--- src/rtl/ram_fifo_pkg.sv ---
// Shared helpers for the RAM-backed FIFO controller.
// cnt_width: bit width needed for an occupancy of 0..WORDS+2.
// next_ptr : RAM address increment with wrap at WORDS-1 (WORDS need not be a power of two).
package ram_fifo_pkg;

  // Occupancy of the 2-entry output buffer (0..2)
  typedef logic [1:0] bcnt_t;

  function automatic int unsigned cnt_width(input int unsigned words);
    return $clog2(words + 32'd3);
  endfunction

  function automatic int unsigned next_ptr(input int unsigned ptr, input int unsigned words);
    return (ptr == words - 32'd1) ? 32'd0 : ptr + 32'd1;
  endfunction

endpackage

--- src/rtl/ram_fifo_ctrl_out_buf2.sv ---
// Two-entry register buffer that holds words returned by the RAM read port.
// Ports: i_clk/i_rst clock and async active-high reset, i_clr synchronous clear,
//        i_push/i_data capture a word at the tail, i_pop drops the head,
//        o_head current head word, o_cnt number of words held (0..2).
// No flow control: the caller never pushes into a full buffer or pops an empty one.
module fifo_out_buf2
  import ram_fifo_pkg::*;
#(
  parameter int unsigned DW = 8
) (
  input  logic          i_clk,
  input  logic          i_rst,
  input  logic          i_clr,
  input  logic          i_push,
  input  logic [DW-1:0] i_data,
  input  logic          i_pop,
  output logic [DW-1:0] o_head,
  output bcnt_t         o_cnt
);

  logic [DW-1:0] r_ent0;
  logic [DW-1:0] r_ent1;
  bcnt_t         r_cnt;

  // Entry 0 is always the head; a pop shifts entry 1 down
  always_ff @(posedge i_clk or posedge i_rst) begin
    if (i_rst) begin
      r_ent0 <= '0;
      r_ent1 <= '0;
      r_cnt  <= '0;
    end else if (i_clr) begin
      r_cnt <= '0;
    end else begin
      case ({i_push, i_pop})
        2'b10: begin
          if (r_cnt == 2'd0) r_ent0 <= i_data;
          else               r_ent1 <= i_data;
          r_cnt <= r_cnt + 2'd1;
        end
        2'b01: begin
          r_ent0 <= r_ent1;
          r_cnt  <= r_cnt - 2'd1;
        end
        2'b11: begin
          if (r_cnt == 2'd2) begin
            r_ent0 <= r_ent1;
            r_ent1 <= i_data;
          end else begin
            r_ent0 <= i_data;
          end
        end
        default: ;
      endcase
    end
  end

  assign o_head = r_ent0;
  assign o_cnt  = r_cnt;

endmodule

--- src/rtl/ram_fifo_ctrl.sv ---
// FIFO controller sequencing an external simple dual-port RAM (registered read,
// one-cycle latency) with first-word-fall-through streams on both sides.
// Ports: clk/rst clock and async active-high reset, flush synchronous clear,
//        s_valid/s_ready/s_data write stream, m_valid/m_ready/m_data read stream,
//        count total words held, ram_addr_a/ram_wr_a/ram_din_a RAM write port,
//        ram_addr_b/ram_qout_b RAM read port.
module ram_fifo_ctrl
  import ram_fifo_pkg::*;
#(
  parameter  int unsigned WORDS = 256,
  parameter  int unsigned DW    = 8,
  localparam int unsigned AW    = $clog2(WORDS),
  localparam int unsigned CW    = cnt_width(WORDS)
) (
  input  logic          clk,
  input  logic          rst,
  input  logic          flush,
  input  logic          s_valid,
  output logic          s_ready,
  input  logic [DW-1:0] s_data,
  output logic          m_valid,
  input  logic          m_ready,
  output logic [DW-1:0] m_data,
  output logic [CW-1:0] count,
  output logic [AW-1:0] ram_addr_a,
  output logic          ram_wr_a,
  output logic [DW-1:0] ram_din_a,
  output logic [AW-1:0] ram_addr_b,
  input  logic [DW-1:0] ram_qout_b
);

  logic [AW-1:0] r_wr_ptr;
  logic [AW-1:0] r_rd_ptr;
  logic [CW-1:0] r_ram_cnt;
  logic          r_inflight;

  logic          w_push;
  logic          w_pop;
  logic          w_issue;
  logic          w_cap;
  bcnt_t         w_buf_cnt;

  assign s_ready = !rst && !flush && (r_ram_cnt != CW'(WORDS));
  assign w_push  = s_valid && s_ready;
  assign m_valid = (w_buf_cnt != 2'd0) && !flush;
  assign w_pop   = m_valid && m_ready;
  assign w_cap   = r_inflight && !flush;

  // Issue only when the buffer can absorb the word already in flight plus this one,
  // crediting the slot a pop frees this cycle
  assign w_issue = !flush && (r_ram_cnt != '0) &&
                   ((3'(w_buf_cnt) + 3'(r_inflight)) <= (3'd1 + 3'(w_pop)));

  assign ram_wr_a   = w_push;
  assign ram_addr_a = r_wr_ptr;
  assign ram_din_a  = s_data;
  assign ram_addr_b = r_rd_ptr;

  assign count = r_ram_cnt + CW'(r_inflight) + CW'(w_buf_cnt);

  // Pointers, RAM occupancy and the read-in-flight flag
  always_ff @(posedge clk or posedge rst) begin
    if (rst) begin
      r_wr_ptr   <= '0;
      r_rd_ptr   <= '0;
      r_ram_cnt  <= '0;
      r_inflight <= 1'b0;
    end else if (flush) begin
      r_wr_ptr   <= '0;
      r_rd_ptr   <= '0;
      r_ram_cnt  <= '0;
      r_inflight <= 1'b0;
    end else begin
      if (w_push)  r_wr_ptr <= AW'(next_ptr(32'(r_wr_ptr), WORDS));
      if (w_issue) r_rd_ptr <= AW'(next_ptr(32'(r_rd_ptr), WORDS));
      r_inflight <= w_issue;
      r_ram_cnt  <= r_ram_cnt + CW'(w_push) - CW'(w_issue);
    end
  end

  fifo_out_buf2 #(
    .DW (DW)
  ) u_out_buf (
    .i_clk  (clk),
    .i_rst  (rst),
    .i_clr  (flush),
    .i_push (w_cap),
    .i_data (ram_qout_b),
    .i_pop  (w_pop),
    .o_head (m_data),
    .o_cnt  (w_buf_cnt)
  );

endmodule

--- config.mk ---
export PLATFORM = ihp-sg13g2
export DESIGN_NAME = ram_fifo_ctrl
export DESIGN_NICKNAME = d
export VERILOG_FILES = /design/src/rtl/ram_fifo_pkg.sv /design/src/rtl/ram_fifo_ctrl_out_buf2.sv /design/src/rtl/ram_fifo_ctrl.sv
export SDC_FILE = /design/constraint.sdc
export NUM_CORES = 1
export LEC_CHECK = 0
export BUFFER_PORTS_ARGS = -buffer_cell sg13g2_buf_2
export CAP_MARGIN = 0
export CORE_UTILIZATION = 30
export CTS_BUF_LIST = sg13g2_buf_4 sg13g2_buf_8
export CTS_CLUSTER_DIAMETER = 120
export DETAILED_ROUTE_END_ITERATION = 12
export GPL_TIMING_DRIVEN = 0
export MAX_ROUTING_LAYER = Metal4
export PLACE_DENSITY = 0.49
export SYNTH_ARGS = -nofsm -noshare
export SYNTH_HDL_FRONTEND = slang
export SYNTH_HIERARCHICAL = 1
export SYNTH_SLANG_ARGS = --single-unit
--- constraint.sdc ---
create_clock -name clk -period 1.8 [get_ports clk]
set_input_delay 0.18 -clock clk [delete_from_list [all_inputs] [get_ports clk]]
set_output_delay 0.18 -clock clk [all_outputs]
set_load 0.01 [all_outputs]
==> key figures, run 1 <==
Clocking
  – Htree depth: 3
  – Worst skew pair latency: 230 ps
  – Clock sinks: 44
  – CTS tree: done
  – CTS Hold Buffers Added: 0
  – Root Driver: buf_4
  – Clk slew on worst S/H paths: roughly 50 ps
  – CTS Buf Count: 9
  – Maximum clock insertion buffer count: 2

Final layout
  – Fillers: 986
  – Finished Layout Cells: about 360
  – Area growth syn-to-layout: 18.3%
  – Antenna cell count: 0
  – Multi-input logic area: 0.00224 mm2
  – Sequential cell area: 0.00216 mm2
  – Share of layout cells above drive strength 1: 0.206
  – Fin nets: 383

Synth
  – Synth cell types: 31
  – Simple-gate share of the synthesized area: 0.220
  – Mux cell area share after synthesis: 0.117
  – Mapped Cells: 273
  – #FFs+latches synth: 44
  – Mapped Nets: 294
  – Post-synthesis xor/xnor area fraction: 0.0783
  – Mean Syn Cell Area: 17.0 um2
  – Main combinational cell family by area after synthesis: simple AND/OR/NAND/NOR gates
  – Mapped cell area: 0.00464 mm2
  – YS warnings: 4
  – Sequential area share after synthesis: 0.465
  – Compound-Gate Fraction of Synth Area: 0.0669
  – Post-synth top flop: dfrbpq_1

Timing
  – Hold WS: 106 ps
  – Slew Limit Headroom: 0.856
  – Slew at the pin closest to its max-slew limit: roughly 360 ps
  – Setup violations, final: 0
  – Tmin final: roughly 1600 ps
  – Slew Limit Fails: 0
  – Tcrit/Tclk final: 0.908
  – Clk_skew: approximately 6.5 ps
  – Max-fanout violation count: 0
  – PnR worst setup slack: between 150 and 200 ps
  – RSZ-0062 raised after global routing: false
  – Setup TNS: 0 ps
  – Final hold vios: 0
  – Max Freq: 612 MHz

Floorplan
  – # Taps: 0
  – Die area: 0.0254 mm2
  – Initial core utilization: 0.310
  – Die X-Extent: around 160 um
  – I/O pin count: 65
  – Core ar.: 0.0150 mm2
  – Row Count: 32
  – Die height: about 160 um

Flow run
  – Max Cap Violations: 0

Pwr
  – Logic pwr share: 0.325
  – Sw Pwr: approximately 0.00093 W
  – Max IR drop VDD: 5.77 mV
  – Leak: 612 nW
  – Net Sw Frac: 0.274
  – Pint: 0.00246 W
  – Clock share of power: 0.128
  – Pwr dens: 617 mW/mm2
  – Sequential group share of total power: 0.546

Place
  – DP Cell Count: 344
  – # port buffers: 56
  – GPL Wtd Cong: 0.705
  – Pre-CTS WS: -199 ps
  – DP Wirelength: 7420 um

Global route
  – Total gr overflow: 0
  – Largest net degree at the start of global routing: 9
  – Initial antenna violation count: 0
  – Tot GR Track Use: 0.0746
  – First-pass GRT wire length: 15,500 um
  – Vias in the first global route: 2,293

Routing
  – Vias per inst: 5.93
  – DRT Metal2 WL: 5180 um
  – Routed wire length: 9830 um
  – DR WL/cell: ~27 um
  – Antenna Nets Post-Route: 0
  – Remaining DRCs: 0
  – Iter 0 DRT Violations: 95
  – Metal3 wire len: ~4600 um
  – Routed length on Metal4: 79 um
  – Vias post-DR: 2,159
  – TritonRoute pass-1 iters: 4

Worst setup path
  – CP Class: reg -> out
  – Crit path from: r_ram_cnt[1]
  – Worst path cell trace: buf_8 > buf_1 > nor3_2 > nand4_1 > buf_1 > buf_1 > nand2_2 > inv_1 > buf_2
  – CP max stage delay: 200 ps
  – Critical path fanouts, max: 8
  – Startpoint types: flip-flop
  – Worst r2r src: r_ram_cnt[1]
  – Data arrival time of the worst path: about 1500 ps
  – RR Endpoint: r_ram_cnt[3]
  – Reg2Reg Depth: 8
  – Worst Setup End Kind: primary output
  – R2R setup slack: 200 ps
  – Critical path's most frequent cell: buf_1
  – CP Data Required Time: roughly 1600 ps
  – Slowest cell on the critical path: nor3_2

Hold path
  – Worst hold path class: in -> reg
  – Hold Startpoint: flush
  – Hold path endpoint: u_out_buf/o_cnt[1]
  – Hold Path Depth: 2

Status
  – Status: complete, no violations
registers in the layout, indices dropped and copies added (netlist names):
signal / count
u_out_buf/o_head: 8
u_out_buf/o_cnt: 2
r_inflight: 1
ram_addr_b: 8
u_out_buf/r_ent1: 8
ram_addr_a: 8
r_ram_cnt: 9
repair_timing:
item	in CTS	in global routing
setup buffers	0	7
resized for setup	0	2
endpoints found under the setup margin	0	22
how the worst max path moves through the flow:
stage / to / slack [ps] / depth (start not counted)
floorplan: u_out_buf/o_head[0] / 440 / 7
global placement: u_out_buf/o_head[6] / -40 / 8
detailed placement: u_out_buf/o_head[0] / -200 / 10
CTS: u_out_buf/o_head[3] / 40 / 10
global route: ram_wr_a / 8 / 9
finish: ram_wr_a / 170 / 9
area by class of cell:
type                            count  share of cell area
Inverter                           11              0.0109
Timing Repair Buffer               78               0.126
Multi-Input combinational cell    196               0.409
Clock inverter                      4             0.00397
Buffer                             22              0.0337
Sequential cell                    44               0.393
Clock buffer                        9              0.0238
worst max-delay path, delay by kind of cell, from the launching register on:
kind	cells	cell delay, ps
buffers and inverters	6	590
AND/OR/NAND/NOR	3	450
flip-flops	1	190
layer usage:
metal	share of wire	vias to the layer above	GRT usage
Metal4	0.0080	0	0
Metal1	-	1157	-
Metal5	0	-	-
Metal2	0.53	980	0.128
Metal3	0.47	22	0.0908
through the flow:
step	cell area [um2]	total power [W]	utilization
after global routing	5490	0.00360	0.366
after detailed placement	5250	0.00294	0.351
after CTS	5410	0.00339	0.361
after global placement	5150	0.00291	0.344
after floorplan	4640	0.00256	-
final	5490	0.00338	0.366
cell usage after synthesis, types with 2 or more instances:
| master | instances | area share |
|---|---|---|
| or2_1 | 3 | 0.0059 |
| o21ai_1 | 10 | 0.020 |
| inv_1 | 11 | 0.013 |
| nor3_1 | 3 | 0.0059 |
| buf_1 | 19 | 0.030 |
| and4_1 | 3 | 0.0094 |
| and2_1 | 8 | 0.016 |
| nor4_1 | 5 | 0.012 |
| mux2_1 | 30 | 0.12 |
| a21oi_1 | 9 | 0.018 |
| or3_1 | 2 | 0.0055 |
| nand3_1 | 10 | 0.020 |
| dfrbpq_1 | 44 | 0.46 |
| nand4_1 | 9 | 0.021 |
| nor2b_1 | 2 | 0.0039 |
| xor2_1 | 12 | 0.038 |
| xnor2_1 | 13 | 0.041 |
| nand2b_1 | 6 | 0.012 |
| nor2_1 | 34 | 0.053 |
| and3_1 | 5 | 0.014 |
| nand2_1 | 13 | 0.020 |
| a221oi_1 | 3 | 0.0094 |
| a21o_1 | 2 | 0.0055 |
| a22oi_1 | 5 | 0.012 |
| nand3b_1 | 6 | 0.016 |
power by group through the flow:
stage               Clock [W]  Combinational (W)  Sequential [W]
detailed placement          0            0.00107         0.00187
CTS                  0.000454            0.00108         0.00185
floorplan                   0           0.000710         0.00185
global placement            0            0.00104         0.00186
finish               0.000435            0.00110         0.00185
global route         0.000495            0.00123         0.00187
logic make-up after synthesis:
logic type      after synthesis
simple gates                111
mux                          30
xor+xnor                     25
buf+inv                      33
compound gates               30
flops                        44
cells in the final DEF, fill, tap and decap left out:
cell type	Yosys	final
a21o_1	2	2
a21oi_1	9	9
a21oi_2	1	1
a221oi_1	3	3
a22oi_1	5	5
and2_1	8	8
and3_1	5	5
and4_1	3	3
buf_1	19	39
buf_2	1	57
buf_4	1	11
buf_8	1	2
dfrbpq_1	44	44
inv_1	11	15
mux2_1	30	30
nand2_1	13	12
nand2_2	0	1
nand2b_1	6	6
nand3_1	10	10
nand3b_1	6	6
nand4_1	9	9
nor2_1	34	34
nor2b_1	2	1
nor2b_2	0	1
nor3_1	3	3
nor3_2	1	1
nor4_1	5	5
o21ai_1	10	10
or2_1	3	3
or2_2	1	1
or3_1	2	2
xnor2_1	13	13
xor2_1	12	12
Note: power is estimated with default switching activity, not from simulation.
==> inputs of run 2 (changes only) <==
==> constraint.sdc (replaced) <==
create_clock -name clk -period 1.59 [get_ports clk]
set_input_delay 0.159 -clock clk [delete_from_list [all_inputs] [get_ports clk]]
set_output_delay 0.159 -clock clk [all_outputs]
set_load 0.01 [all_outputs]
==> run 2 against run 1 <==
  * Flip-flop and latch count is the same
  * Utilization grew 0.34 points
  * Critical path type unchanged
  * Total power grew 14%
  * Highest routed layer unchanged
==> key figures, run 2 (same netlist as run 1, synthesis figures left out) <==
Timing
  – Setup violations, final: 0
  – Max-fanout violation count: 0
  – Setup TNS: 0 ps
  – Max Freq: approximately 700 MHz
  – Hold WS: 82.2 ps
  – PnR worst setup slack: between 150 and 200 ps
  – Clk_skew: 5.40 ps
  – Tmin final: approximately 1400 ps
  – Slew Limit Fails: 0
  – Tcrit/Tclk final: 0.903
  – Final hold vios: 0
  – Slew Limit Headroom: 0.899
  – Slew at the pin closest to its max-slew limit: between 200 and 300 ps

Clocking
  – CTS Buf Count: 9
  – Clock sinks: 44
  – CTS Hold Buffers Added: 0
  – CTS tree: done
  – Worst skew pair latency: roughly 230 ps
  – Htree depth: 3
  – Clk slew on worst S/H paths: roughly 50 ps
  – Maximum clock insertion buffer count: 2
  – Root Driver: buf_4

Pwr
  – Clock share of power: 0.128
  – Leak: approximately 610 nW
  – Sequential group share of total power: 0.542
  – Pint: 0.00281 W
  – Max IR drop VDD: between 6 and 7 mV
  – Net Sw Frac: 0.272
  – Logic pwr share: 0.331
  – Sw Pwr: 0.00105 W
  – Pwr dens: 698 mW/mm2

Routing
  – Iter 0 DRT Violations: 81
  – Remaining DRCs: 0
  – DR WL/cell: 27.0 um
  – Antenna Nets Post-Route: 0
  – Vias post-DR: around 2,200
  – Routed wire length: between 9000 and 10,000 um
  – Vias per inst: approximately 6.0
  – TritonRoute pass-1 iters: 4

Global route
  – First-pass GRT wire length: 15,600 um
  – Most Crowded Layer GR: Metal2
  – Largest net degree at the start of global routing: 9
  – GRT Metal3 Usage: 0.0913
  – Grt Metal2 use: 0.129
  – Total gr overflow: 0
  – Tot GR Track Use: 0.0752
  – Grt Metal4 use: 0
  – Initial antenna violation count: 0
  – Vias in the first global route: 2,309

Floorplan
  – I/O pin count: 65
  – Initial core utilization: 0.310
  – # Taps: 0
  – Core ar.: 0.0150 mm2
  – Die area: 0.0254 mm2
  – Die X-Extent: 159 um
  – Die height: 159 um
  – Row Count: 32

Final layout
  – Post-Route Utilization: 0.370
  – Area growth syn-to-layout: 19.4%
  – Fin nets: 382
  – Largest register FFs: 9
  – Cell area after layout: 0.00554 mm2
  – Share of layout cells above drive strength 1: 0.240
  – Reg with most FFs: r_ram_cnt
  – Commonest cells after routing, fill and taps aside: buf_2 (62), dfrbpq_1 (42), nor2_1 (34)
  – Antenna cell count: 0
  – Most common cell after layout, fill and taps aside: buf_2

Status
  – Status: complete, no violations

Hold path
  – Worst hold path class: in -> reg

Worst setup path
  – CP Data Required Time: about 1400 ps
  – Data arrival time of the worst path: 1280 ps
  – CP Class: reg -> out
  – Slowest cell on the critical path: dfrbpq_2
  – Startpoint types: flip-flop
  – CP top delay family: buffers and inverters
  – Worst path cell trace: buf_1 > buf_4 > nand2_1 > nand3_1 > nand3_1 > buf_4 > nor2_1 > xor2_1 > buf_2
  – Worst Setup End Kind: primary output
  – CP bufs+invs: 4
  – Critical path fanouts, max: 8
  – CP max stage delay: 210 ps

Place
  – Pre-CTS WS: -388 ps
  – GPL Wtd Cong: 0.705
  – # port buffers: between 50 and 60
  – DP Wirelength: roughly 7400 um
  – Placed cell area: 0.00525 mm2

Flow run
  – Max Cap Violations: 0
==> run 2: final cells by class <==
| cell class | instances | area [um2] |
|---|---|---|
| Clock buffer | 9 | 131 |
| Multi-Input combinational cell | 196 | 2250 |
| Timing Repair Buffer | 77 | 724 |
| Fill cell | 981 | 9440 |
| Sequential cell | 44 | 2160 |
| Inverter | 11 | 59.9 |
| Buffer | 22 | 192 |
| Clock inverter | 4 | 21.8 |
==> run 2: layer usage <==
| metal | vias to the layer above | wire length, um |
|---|---|---|
| Metal1 | 1154 | - |
| Metal5 | - | 0 |
| Metal3 | 39 | 4610 |
| Metal2 | 1001 | 4980 |
| Metal4 | 0 | 199 |
==> run 2: worst paths after layout <==
kind,from,endpoint,slack [ps],cells after the start
worst max-delay path,u_out_buf/o_cnt[1],count[5],150,9
worst min-delay path,flush,u_out_buf/o_cnt[0],80,2
worst max register to register,r_ram_cnt[1],ram_addr_b[0],180,11
worst min register to register,u_out_buf/o_head[5],u_out_buf/o_head[5],320,1
max in group asynchronous,rst,ram_addr_b[2],940,4
min in group asynchronous,rst,u_out_buf/r_ent1[5],220,2
==> run 2: through the flow <==
stage               instances  power, W
CTS                       362   0.00387
detailed placement        344   0.00333
global route              363   0.00412
finish                    363   0.00386
global placement          329   0.00329
floorplan                 273   0.00290
==> run 2: power by group through the flow <==
stage	Combinational (W)	Sequential, W	Clock, W
final	0.00128	0.00209	0.000493
after global routing	0.00144	0.00213	0.000560
after CTS	0.00126	0.00209	0.000515
after detailed placement	0.00121	0.00212	0
after global placement	0.00118	0.00211	0
after floorplan	0.000804	0.00210	0
==> run 2: timing repair <==
action / in CTS / in global routing
setup buffers: 5 / 1
setup endpoints to repair: 25 / 36
pin swaps: 3 / 1
resized for setup: 3 / 15
==> inputs of run 3 (changes only) <==
==> constraint.sdc (replaced) <==
create_clock -name clk -period 1.59 [get_ports clk]
set_input_delay 0.318 -clock clk [delete_from_list [all_inputs] [get_ports clk]]
set_output_delay 0.318 -clock clk [all_outputs]
set_load 0.01 [all_outputs]
==> run 3 against run 2 <==
  * Cell count grew 3.3%
  * First-iteration DRC count grew 47%
  * Hold slack gained 160 ps
  * Critical path depth shrank 1
  * Non-clock buffer count grew 12
  * Utilization grew 0.87 points
  * Sequential power is essentially flat
  * Register-to-register slack lost 100 ps
  * Die area is the same
==> key figures, run 3 (same netlist as run 1, synthesis figures left out) <==
Status
  – Status: complete, no violations

Timing
  – PnR worst setup slack: 12.0 ps
  – Slew Limit Fails: 0
  – Final hold vios: 0
  – Slew at the pin closest to its max-slew limit: about 350 ps
  – RSZ-0062 raised after global routing: true
  – Max-fanout violation count: 0
  – Clk_skew: 6.33 ps
  – Tcrit/Tclk final: 0.992
  – Slew Limit Headroom: 0.859
  – Tmin final: between 1500 and 2000 ps
  – Setup violations, final: 0
  – Max Freq: between 600 and 700 MHz

Clocking
  – CTS tree: done
  – Clk slew on worst S/H paths: 50 ps
  – Htree depth: 3
  – CTS Buf Count: 9
  – Root Driver: buf_4
  – Worst skew pair latency: approximately 230 ps
  – Maximum clock insertion buffer count: 2
  – Clock sinks: 44

Final layout
  – Fillers: 984
  – Antenna cell count: 0
  – Reg with most FFs: r_ram_cnt
  – Most common cell after layout, fill and taps aside: buf_2
  – Largest register FFs: 9
  – Fin nets: 394
  – Area growth syn-to-layout: 22.3%
  – Multi-input logic area: 0.00226 mm2
  – Commonest cells after routing, fill and taps aside: buf_2 (60), buf_1 (39), dfrbpq_1 (39)
  – Sequential cell area: 0.00216 mm2
  – Share of layout cells above drive strength 1: 0.251
  – Finished Layout Cells: 375

Floorplan
  – Die height: 159 um
  – Die X-Extent: 159 um
  – Die area: 0.0254 mm2
  – Initial core utilization: 0.310
  – # Taps: 0
  – Core ar.: 0.0150 mm2
  – Row Count: 32
  – I/O pin count: 65

Place
  – # port buffers: 56
  – Pre-CTS WS: -547 ps
  – DP Cell Count: 344
  – DP Wirelength: 7420 um
  – GPL Wtd Cong: 0.705

Pwr
  – Max IR drop VDD: 8.17 mV
  – Leak: 603 nW
  – Pwr dens: 694 mW/mm2

Global route
  – Initial antenna violation count: 0
  – Vias in the first global route: 2,321
  – First-pass GRT wire length: roughly 16,000 um
  – Total gr overflow: 0
  – Tot GR Track Use: 0.0757
  – Largest net degree at the start of global routing: 9

Routing
  – Remaining DRCs: 0
  – Iter 0 DRT Violations: 119
  – Routed wire length: 9980 um
  – Antenna Nets Post-Route: 0
  – Vias per inst: 5.91
  – TritonRoute pass-1 iters: 4
  – DR WL/cell: 26.6 um
  – Vias post-DR: 2,216

Worst setup path
  – Critical path fanouts, max: 6
  – Startpoint types: flip-flop
  – CP Class: reg -> out
  – CP Data Required Time: about 1300 ps
  – Worst Setup End Kind: primary output
  – Data arrival time of the worst path: around 1300 ps

Hold path
  – Worst hold path class: in -> reg

Flow run
  – Max Cap Violations: 0
==> run 3: changes by cell type in the layout (fill, tap and decap cells not counted), moves of 2 or more <==
cell,previous run,this run
dfrbpq_1,42,39
buf_1,29,39
dfrbpq_2,2,5
buf_2,62,60
nand2_1,12,10
nand2_2,1,3
buf_4,14,17
==> run 3: area by class of cell <==
type,count,share of cell area
flip-flops and latches,44,0.382
plain buffers,20,0.0349
clock inverters,4,0.00384
repair buffers,91,0.148
clock buffers,9,0.0230
inverters,11,0.0106
multi-input cells,196,0.398
==> run 3: critical path, cell delays in order (launching register included) <==
cell and delay [ps]:
dfrbpq_2 210, buf_8 80, o21ai_1 130, nand3_1 150, nand3_1 80, buf_4 120, nand2b_1 80, xnor2_1 90
buf_2 100
==> run 3: path summary, 6_finish.rpt <==
| path | startpoint | to | slack (ps) | cells after the start |
|---|---|---|---|---|
| max in group asynchronous | rst | ram_addr_b[5] | 790 | 4 |
| min | flush | u_out_buf/o_cnt[1] | 240 | 2 |
| max reg2reg | r_ram_cnt[1] | r_ram_cnt[3] | 80 | 10 |
| min reg2reg | u_out_buf/o_head[5] | u_out_buf/o_head[5] | 320 | 1 |
| max | u_out_buf/o_cnt[0] | count[6] | 10 | 8 |
| min in group asynchronous | rst | u_out_buf/r_ent1[5] | 380 | 2 |
==> run 3: metrics by stage <==
stage	total power (W)	hold slack (ps)	setup TNS, ps	instance area (um2)	utilization
3_3_place_gp	0.00329	303	-5890	5150	0.344
3_5_place_dp	0.00333	310	-9280	5250	0.351
2_1_floorplan	0.00290	299	0	4640	-
5_1_grt	0.00419	229	-456	5670	0.379
4_1_cts	0.00390	228	0	5560	0.371
6_report	0.00394	240	0	5670	0.379
==> run 3: per-layer routing <==
layer / GRT usage / vias up / wire length (um)
Metal5: - / - / 0
Metal4: 0 / 0 / 117
Metal3: 0.0911 / 23 / 4610
Metal1: - / 1184 / -
Metal2: 0.131 / 1009 / 5250
==> run 3: timing repair <==
action / CTS / global route
endpoints found under the setup margin: 28 / 26
setup buffers: 10 / 13
hold buffers: 0 / 0
pin swaps: 6 / 7
gates resized for setup: 19 / 11
==> run 3: report_power, final <==
group,switching (W),internal [W]
sequential,0.000174,0.00193
combinational,0.000623,0.000711
clock,0.000280,0.000216
